File: config.mk
export PLATFORM = asap7
export DESIGN_NAME = rr_arb3_code
export DESIGN_NICKNAME = d
export VERILOG_FILES = /design/src/rtl/rr_arb3_code_pkg.sv /design/src/rtl/rr_pick3.sv /design/src/rtl/rr_arb3_code.sv
export SDC_FILE = /design/constraint.sdc
export NUM_CORES = 1
export LEC_CHECK = 0
export BUFFER_PORTS_ARGS = -buffer_cell BUFx2_ASAP7_75t_R
export CORE_MARGIN = 1.2
export CORE_UTILIZATION = 50
export CORNER = BC
export CTS_CLUSTER_SIZE = 10
export DETAILED_ROUTE_END_ITERATION = 6
export PLACE_DENSITY = 0.71
export SLEW_MARGIN = 20
export SYNTH_ARGS = -nofsm -noshare
export SYNTH_HDL_FRONTEND = slang
export SYNTH_HIERARCHICAL = 1
export SYNTH_MINIMUM_KEEP_SIZE = 0
export SYNTH_SLANG_ARGS = --single-unit
File: constraint.sdc
# times in ps, capacitances in fF
create_clock -name clk -period 190 [get_ports clk]
set_input_delay 19 -clock clk [delete_from_list [all_inputs] [get_ports clk]]
set_output_delay 19 -clock clk [all_outputs]
set_load 10 [all_outputs]
File: src/rtl/rr_arb3_code_pkg.sv
// Shared types for the 3-way round-robin arbiter.
// Holds the FSM state enum, the idle code and the requester-to-code map.
package rr_arb3_code_pkg;

    typedef enum logic [1:0] {
        IDLE  = 2'd0,
        GRANT = 2'd1,
        GAP   = 2'd2
    } state_t;

    localparam logic [1:0] CODE_NONE = 2'b00;

    // Requester i is encoded as i+1 so that 00 stays "no owner".
    function automatic logic [1:0] req2code(input logic [1:0] i);
        return i + 2'd1;
    endfunction

endpackage

File: src/rtl/rr_pick3.sv
// Combinational round-robin picker for three requesters.
// Ports: req[2:0], last[1:0] in; found, idx[1:0] out.
module rr_pick3 (
    input  logic [2:0] req,
    input  logic [1:0] last,
    output logic       found,
    output logic [1:0] idx
);

    // Search order is last+1, last+2, last (mod 3).
    always_comb begin
        found = |req;
        idx   = 2'd0;
        unique case (last)
            2'd0: begin
                if (req[1])      idx = 2'd1;
                else if (req[2]) idx = 2'd2;
                else             idx = 2'd0;
            end
            2'd1: begin
                if (req[2])      idx = 2'd2;
                else if (req[0]) idx = 2'd0;
                else             idx = 2'd1;
            end
            default: begin
                if (req[0])      idx = 2'd0;
                else if (req[1]) idx = 2'd1;
                else             idx = 2'd2;
            end
        endcase
    end

endmodule

File: src/rtl/rr_arb3_code.sv
// Three-requester round-robin arbiter with bounded hold and a 00 gap.
// Ports: clk, rst, req[2:0], done in; code[1:0], busy, tmo out (registered).
module rr_arb3_code
    import rr_arb3_code_pkg::*;
#(
    parameter int HOLD_MAX = 15,
    parameter int CNT_W    = 4
) (
    input  logic       clk,
    input  logic       rst,
    input  logic [2:0] req,
    input  logic       done,
    output logic [1:0] code,
    output logic       busy,
    output logic       tmo
);

    state_t           state, state_n;
    logic [1:0]       last, last_n;
    logic [1:0]       owner, owner_n;
    logic [CNT_W-1:0] cnt, cnt_n;
    logic [1:0]       code_n;
    logic             busy_n;
    logic             tmo_n;
    logic             found;
    logic [1:0]       idx;
    logic             own_req;
    logic             at_max;

    rr_pick3 u_pick (
        .req   (req),
        .last  (last),
        .found (found),
        .idx   (idx)
    );

    assign own_req = req[owner];
    assign at_max  = (cnt == CNT_W'(HOLD_MAX));

    always_ff @(posedge clk or posedge rst) begin
        if (rst) begin
            state <= IDLE;
            last  <= 2'd2;
            owner <= 2'd0;
            cnt   <= '0;
            code  <= CODE_NONE;
            busy  <= 1'b0;
            tmo   <= 1'b0;
        end else begin
            state <= state_n;
            last  <= last_n;
            owner <= owner_n;
            cnt   <= cnt_n;
            code  <= code_n;
            busy  <= busy_n;
            tmo   <= tmo_n;
        end
    end

    always_comb begin
        state_n = state;
        last_n  = last;
        owner_n = owner;
        cnt_n   = cnt;
        code_n  = CODE_NONE;
        busy_n  = 1'b0;
        tmo_n   = 1'b0;
        unique case (state)
            IDLE: begin
                if (found) begin
                    state_n = GRANT;
                    owner_n = idx;
                    code_n  = req2code(idx);
                    busy_n  = 1'b1;
                    cnt_n   = CNT_W'(1);
                end
            end
            GRANT: begin
                if (done || !own_req || at_max) begin
                    state_n = GAP;
                    last_n  = owner;
                    cnt_n   = '0;
                    // done and own request win over the hold limit
                    tmo_n   = !done && own_req;
                end else begin
                    code_n  = code;
                    busy_n  = 1'b1;
                    cnt_n   = cnt + CNT_W'(1);
                end
            end
            GAP: begin
                state_n = IDLE;
            end
            default: begin
                state_n = IDLE;
            end
        endcase
    end

endmodule
==> impl_metrics.toml, run 1 <==
[timing]
clock.fmax_ghz = 5.86
hold_viol = 0
rsz0062_at_grt = "no"
fin_setup_tns_ps = 0
tightest_slew_ps = 45.0
fin_skew_ps = 2.33
fin_crit_ps = 171
relSlewSlack = 0.859
final.period_utilization = 0.898
final_max_slew_viol_count = 0
setup_viol = 0

[critical_path]
r2r_cells = 6
crit_type = "reg2reg"
critPathLaunchType = "register"
r2r-start = "last[0]"
reg2reg_to = "code[1]"
worstPathArrival_ps = 187
crit_path_end_kind = "register"
cp.required_ps = 207
r2r_slack_ps = 19
cp_max_fo = 3
crit_start = "last[0]"

[floorplan]
ios = 10
initial_core_util = 0.551
fp.dieH_um = 7.10
num_rows = 16
die_area_um2 = 50.4
fp.dieW_um = 7.10
core_area_um2 = 20.1

[yosys]
synth_top_cell_by_area = "DFFASRHQNx1"
yosysSeqAreaShare = 0.480
synth_area_leaders = "DFFASRHQNx1, INVx1, NAND2x1, OA211x2, AND3x1"
async_flop_share = 1.00
synth.avg_cell_area_um2 = 0.138
synth-main-ff-cell = "DFFASRHQNx1"
synth_area_um2 = 11.1
yosysWarnings = 33
synth_cell_type_count = 24
yosys_register_bits = 14
syn_inst = 80
synth_top_area_share = 0.480
post-synth-top-count-cell = "INVx1"
synth_common_cells = "INVx1, DFFASRHQNx1, NAND2x1, AND3x1, OA211x2"

[clock_tree]
htree_levels = 1
cts_buffer_depth = 2
cts_tree = "built"
cts_sinks = 14
cts_root_buffer = "BUFx2"
postCtsSetupBuffers = 0
post_cts_resize_count = 0
clk_pin_slew_worst_paths_ps = 17
numCtsBuffers = 3
hold_buffers = 1
insertion_delay_ps = 30

[layout]
antennaDiodeCount = 0
nNetsFinal = 115
drive_gt1_frac = 0.299
syn2layout_area_growth_pct = 23.1
final-seq-area_um2 = 5.31
multi_input_area_um2 = 4.83
fin_util = 0.678
fillers = 124

[global_route]
grt_pass1_vias = 744
grt_max_degree = 12
top_usage_layer = "M3"
use_m2 = 0.0976
use_m4 = 0.0200
grt_overflow = 0
grt_first_pass_wirelength_um = 307
grt_use_total = 0.0488
use_m3 = 0.0983

[flow_run]
cap_viol_max_count = 0

[drt]
vias = 752
ant_nets = 0
drt_iter0_drc = 1
drt_first_pass_iters = 2
drc = 0
drt-total-wl_um = 171
wl_per_cell_um = 1.23
viasPerCell = 5.41

[pwr]
max-vdd-ir-drop_mv = 12.0
p_leak_nw = 6.12
power_w = 0.000573
power_density_nw_per_um2 = 42200

[worst_hold_path]
hp-class = "in2async"

[placement]
io_buffers = 9
dp_hpwl_um = 140
gp_congestion = 0.510

[run_status]
run_status = "finished clean"
==> metrics by stage <==
step           area, um2  instances  hold slack (ps)  setup slack (ps)
6_report            13.6        139             6.91              19.5
2_1_floorplan       11.6         93             23.5              27.6
3_3_place_gp        13.3        135             27.2              22.6
3_5_place_dp        13.3        135             27.4              21.4
5_1_grt             13.6        139             7.01              13.5
4_1_cts             13.6        139             7.37              19.0
==> placed cells by master (no fill, tap or decap) <==
cell type    synthesis  layout
INVx1               17      17
DFFASRHQNx1         14      14
TIEHIx1              1      14
BUFx2                1      13
NAND2x1              8       8
AND3x1               4       4
OA211x2              4       4
AOI21x1              3       3
OR2x2                3       3
OR3x1                3       3
AO21x1               2       2
AND4x1               2       2
OAI21x1              2       2
OR4x2                2       2
XNOR2x2              2       2
OAI22x1              2       2
OA21x2               2       2
NOR2x1               2       2
BUFx3                0       2
AND2x4               1       1
AND2x2               1       1
INVx2                1       1
OR4x1                1       1
NAND3x1              1       1
AO21x2               1       1
==> cell families after synthesis <==
kind of cell	after synthesis	synth area share
AO/OA/AOI/OAI	16	0.165
XOR/XNOR	2	0.0290
buffers and inverters	19	0.0792
flip-flops	14	0.480
other	1	0.00396
AND/OR/NAND/NOR	28	0.243
==> power breakdown <==
part | switching [W] | internal (W) | total, W
Clock | 0.0000317 | 0.0000214 | 0.0000532
Sequential | 0.0000331 | 0.000169 | 0.000202
Combinational | 0.000183 | 0.000135 | 0.000318
==> layout make-up <==
cell class,count,share of cell area
sequential,14,0.390
multi-input combinational,46,0.355
tap,32,0.0686
timing repair buffer,12,0.0665
inverter,18,0.0589
tie,14,0.0450
clock buffer,3,0.0161
==> worst max-delay path by stage <==
stage / to / slack [ps]
finish: code[1] / 19
floorplan: code[1] / 28
global placement: code[1] / 23
global route: code[1] / 13
detailed placement: code[1] / 21
CTS: code[1] / 19
==> routing by layer <==
metal / wire length, um / share of wire
M6: 0 / 0
M7: 0 / 0
M4: 13 / 0.076
M3: 86 / 0.50
M5: 7 / 0.041
M2: 64 / 0.37
==> flip-flops by register name, summed over array words and instances (netlist names) <==
register	cells
last	2
owner	2
state	2
code	2
cnt	4
busy	1
tmo	1
==> critical path: stages (launching register included) <==
cell,delay [ps]
DFFASRHQNx1,47
INVx1,15
INVx1,7
OR4x1,28
NAND3x1,21
XNOR2x2,30
OAI22x1,10
(Power assumes the default switching activity.)
==> inputs of run 2 (changes only) <==
==> constraint.sdc (replaced) <==
# times in ps, capacitances in fF
create_clock -name clk -period 192 [get_ports clk]
set_input_delay 19.2 -clock clk [delete_from_list [all_inputs] [get_ports clk]]
set_output_delay 19.2 -clock clk [all_outputs]
set_load 10 [all_outputs]
==> run 2 against run 1 <==
Compared with the run above: die area did not move; sequential power barely moved; worst setup slack improved by 2.5 ps; non-clock buffer count unchanged; combinational power fell by 1%; critical path depth stayed put; wire length increased by 1.2%; total power shrank 0.98%; critical endpoint unchanged; highest routed layer unchanged.
==> impl_metrics.toml, run 2 (synthesis results as in run 1) <==
[run_status]
run_status = "finished clean"

[critical_path]
cp_max_fo = 3
crit_path_end_kind = "register"
path_cells = "INVx1 -> INVx1 -> OR4x1 -> NAND3x1 -> XNOR2x2 -> OAI22x1"
cp_common_cell = "INVx1"
cp.required_ps = 209
cp_slowest_stage_delay_ps = 46
critPathLaunchType = "register"
worstPathArrival_ps = 187
path_buf_inv = 2
critPathSlowestCell = "DFFASRHQNx1"
crit_type = "reg2reg"
cpLargestDelayFamily = "simple AND/OR/NAND/NOR gates"

[timing]
tightest_slew_ps = 45.2
setup_viol = 0
worst_hold_slack_ps = 6.66
final.period_utilization = 0.886
rsz0062_at_grt = "no"
final_max_slew_viol_count = 0
fin_skew_ps = 2.46
clock.fmax_ghz = 5.88
hold_viol = 0
fin_ws_ps = 22.0
fin_crit_ps = 170
fin_setup_tns_ps = 0
relSlewSlack = 0.859

[drt]
drc = 0
wl_m2_um = 66
viasPerCell = 5.35
drt_first_pass_iters = 2
drt-total-wl_um = 173
ant_nets = 0
dr_wl_m3_um = 87
dr_wl_m4_um = 12
wl_per_cell_um = 1.24
drt_iter0_drc = 17
vias = 744

[pwr]
power_density_nw_per_um2 = 41700
combPwrFrac = 0.553
clock_power_share = 0.095
pwr-share-seq = 0.352
internal-power_w = 0.000322
p_leak_nw = 6.12
max-vdd-ir-drop_mv = 11.1
p_sw_frac = 0.433
p_sw_w = 0.000246

[clock_tree]
post_cts_resize_count = 0
insertion_delay_ps = 31
numCtsBuffers = 3
cts_buffer_depth = 2
cts_sinks = 14
htree_levels = 1
cts_tree = "built"
cts_root_buffer = "BUFx2"
clk_pin_slew_worst_paths_ps = 18

[layout]
final_common_cell = "INVx1"
drive_gt1_frac = 0.299
fillers = 127
final-seq-area_um2 = 5.31
regMostFlops = "cnt"
layout_common_cells = "INVx1, DFFASRHQNx1, TIEHIx1"
largest_reg_flops = 4
fin_area_um2 = 13.6
nNetsFinal = 115
syn2layout_area_growth_pct = 23.1
multi_input_area_um2 = 4.83
fin_cells = 139
antennaDiodeCount = 0

[global_route]
grt_first_pass_wirelength_um = 302
grt_pass1_vias = 738
grt_use_total = 0.0481
grt_overflow = 0
grt_max_degree = 12

[floorplan]
fp.dieW_um = 7.10
num_rows = 16
die_area_um2 = 50.4
fp.dieH_um = 7.10
ios = 10
initial_core_util = 0.551
core_area_um2 = 20.1

[placement]
pre_cts_slack_ps = 23.9
dp_cells = 135
io_buffers = 9
gp_congestion = 0.510
post_dp_cell_area_um2 = 13.3
dp_hpwl_um = 143

[worst_hold_path]
hp-class = "in2async"

[flow_run]
cap_viol_max_count = 0
[run 2: cell counts in the layout (fill, tap and decap cells not counted)]
Identical to the previous run, type by type.
[run 2: worst paths after layout]
check	start	endpoint	slack [ps]	cells past startpoint
max in group asynchronous	rst	owner[1]	144	4
worst min-delay path	rst	cnt[2]	7	3
worst min register to register	last[0]	last[0]	40	1
min in group clk	done	cnt[0]	8	3
worst max-delay path	last[0]	code[1]	22	6
worst max register to register	last[0]	code[1]	22	6
[run 2: timing repair]
action	CTS	global route
endpoints found under the setup margin	0	0
setup buffers	0	0
hold buffers	1	0
endpoints found under the hold margin	5	0
[run 2: cell type report]
type | instances | share of cell area
Tie cell | 14 | 0.0450
Clock buffer | 3 | 0.0161
Timing Repair Buffer | 12 | 0.0665
Inverter | 18 | 0.0589
Tap cell | 32 | 0.0686
Multi-Input combinational cell | 46 | 0.355
Sequential cell | 14 | 0.390
[run 2: worst register-to-register path, stage delays in order, from the launching register on]
cell and delay [ps]:
DFFASRHQNx1 46, INVx1 15, INVx1 8, OR4x1 28, NAND3x1 21, XNOR2x2 30
OAI22x1 10
[run 2: per-layer routing]
metal | up-vias | global-route usage | part of all wire
M7 | - | 0 | 0
M6 | 0 | 0 | 0
M5 | 0 | 0.0274 | 0.040
M4 | 9 | 0.0158 | 0.069
M3 | 29 | 0.0951 | 0.50
M2 | 406 | 0.0976 | 0.38
M1 | 300 | - | -
[run 2: per-stage QoR]
step           utilization  power [W]
2_1_floorplan            -   0.000477
6_report             0.678   0.000568
4_1_cts              0.678   0.000569
5_1_grt              0.678   0.000590
3_5_place_dp         0.664   0.000517
3_3_place_gp         0.664   0.000515
[run 2: power groups by stage]
stage	combinational (W)	sequential (W)	clock, W
6_report	0.000314	0.000200	0.0000539
5_1_grt	0.000331	0.000203	0.0000565
4_1_cts	0.000315	0.000200	0.0000537
3_5_place_dp	0.000314	0.000203	0
3_3_place_gp	0.000313	0.000202	0
2_1_floorplan	0.000275	0.000203	0
==> inputs of run 3 (changes only) <==
--- a/config.mk
+++ b/config.mk
@@ -11,7 +11,7 @@
 export CORNER = BC
 export CTS_CLUSTER_SIZE = 10
 export DETAILED_ROUTE_END_ITERATION = 6
-export PLACE_DENSITY = 0.71
+export PLACE_DENSITY = 0.72
 export SLEW_MARGIN = 20
 export SYNTH_ARGS = -nofsm -noshare
 export SYNTH_HDL_FRONTEND = slang
==> run 3 against run 2 <==
Compared with the run above: combinational power barely moved; clock-buffer cell count did not move; total power barely moved; worst hold slack improved by 0.61 ps; sequential share of layout area did not move; global-route usage fell by 0.15 points; worst setup slack got worse by 2.6 ps; die area did not move; critical path depth did not move; maximum frequency fell by 1.5%; critical path type unchanged.
==> impl_metrics.toml, run 3 (synthesis results as in run 1) <==
[run_status]
run_status = "finished clean"

[critical_path]
worstPathArrival_ps = 190
crit_type = "reg2reg"
reg2reg_to = "code[1]"
r2r_cells = 6
crit_path_end_kind = "register"
r2r_slack_ps = 19
critPathCapture = "code[1]"
critPathLaunchType = "register"
cp_max_fo = 3
r2r-start = "last[0]"
cp.required_ps = 209
crit_start = "last[0]"

[drt]
drt-total-wl_um = 171
dr_wl_m4_um = 12
ant_nets = 0
wl_per_cell_um = 1.23
vias = 764
dr_wl_m3_um = 90
wl_m2_um = 63
drt_first_pass_iters = 2
viasPerCell = 5.50
drt_iter0_drc = 7
drc = 0

[clock_tree]
postCtsSetupBuffers = 0
clk_pin_slew_worst_paths_ps = 17
insertion_delay_ps = 30
cts_sinks = 14
cts_buffer_depth = 2
cts_root_buffer = "BUFx2"
cts_tree = "built"
numCtsBuffers = 3
htree_levels = 1

[global_route]
grt_first_pass_wirelength_um = 302
grt_overflow = 0
grt_use_total = 0.0466
grt_max_degree = 12
grt_pass1_vias = 742

[pwr]
p_sw_w = 0.000246
power_w = 0.000568
power_density_nw_per_um2 = 41800
combPwrFrac = 0.554
max-vdd-ir-drop_mv = 11.1
p_sw_frac = 0.434
pwr-share-seq = 0.351
p_leak_nw = 6.12
clock_power_share = 0.095
internal-power_w = 0.000322

[floorplan]
die_area_um2 = 50.4
initial_core_util = 0.551
num_rows = 16
core_area_um2 = 20.1
ios = 10
fp.dieH_um = 7.10
fp.dieW_um = 7.10

[flow_run]
cap_viol_max_count = 0

[timing]
tightest_slew_ps = 56.2
final_max_slew_viol_count = 0
clock.fmax_ghz = 5.79
fin_crit_ps = 173
setup_viol = 0
hold_viol = 0
relSlewSlack = 0.824
fin_setup_tns_ps = 0
rsz0062_at_grt = "no"
final.period_utilization = 0.899
fin_skew_ps = 2.05

[placement]
gp_congestion = 0.507
dp_hpwl_um = 138
io_buffers = 9

[layout]
largest_reg_flops = 4
antennaDiodeCount = 0
layout_common_cells = "INVx1, DFFASRHQNx1, TIEHIx1"
final_common_cell = "INVx1"
fin_util = 0.678
drive_gt1_frac = 0.299
regMostFlops = "cnt"
nNetsFinal = 115
syn2layout_area_growth_pct = 23.1

[worst_hold_path]
hp-class = "in2reg"
holdPathStages = 3
==> run 3: cell counts in the layout (fill, tap and decap cells not counted) <==
No cell type changed its count.
==> run 3: layer usage <==
metal | share of wire | GRT usage
M2 | 0.37 | 0.0929
M3 | 0.53 | 0.0964
M4 | 0.070 | 0.0217
M5 | 0.023 | 0.0162
M6 | 0 | 0
M7 | 0 | 0
==> run 3: worst min-delay path by stage <==
stage                     start      to  slack (ps)
after floorplan             rst    busy          24
after global placement      rst    busy          31
after detailed placement    rst    busy          31
after CTS                  done  cnt[0]           7
after global routing       done  cnt[0]           7
final                      done  cnt[0]           7
==> run 3: per-stage QoR <==
stage / std cells / hold slack (ps) / cell area, um2 / worst slack, ps
final: 139 / 7.28 / 13.6 / 19.4
after global routing: 139 / 7.14 / 13.6 / 14.9
after CTS: 139 / 7.26 / 13.6 / 19.8
after detailed placement: 135 / 31.3 / 13.3 / 22.7
after global placement: 135 / 31.1 / 13.3 / 24.6
after floorplan: 93 / 23.7 / 11.6 / 29.6
==> run 3: worst max-delay path, cell delays in order, from the launching register on <==
cell,delay (ps)
DFFASRHQNx1,47
INVx1,15
INVx1,7
OR4x1,29
NAND3x1,21
XNOR2x2,30
OAI22x1,10
==> run 3: power groups by stage <==
stage / Sequential, W / Combinational (W) / Clock (W)
after floorplan: 0.000203 / 0.000275 / 0
after global placement: 0.000202 / 0.000313 / 0
after detailed placement: 0.000203 / 0.000314 / 0
after CTS: 0.000200 / 0.000316 / 0.0000536
after global routing: 0.000202 / 0.000331 / 0.0000567
final: 0.000200 / 0.000315 / 0.0000538
==> run 3: area by class of cell <==
cell class | count | area [um2]
sequential | 14 | 5.31
tie | 14 | 0.612
timing repair buffer | 12 | 0.904
fill | 113 | 6.46
clock buffer | 3 | 0.219
inverter | 18 | 0.802
tap | 32 | 0.933
multi-input combinational | 46 | 4.83
==> run 3: what timing repair did <==
action,in CTS,in global routing
gates resized for setup,0,0
hold endpoints to repair,7,0
hold buffers,1,0
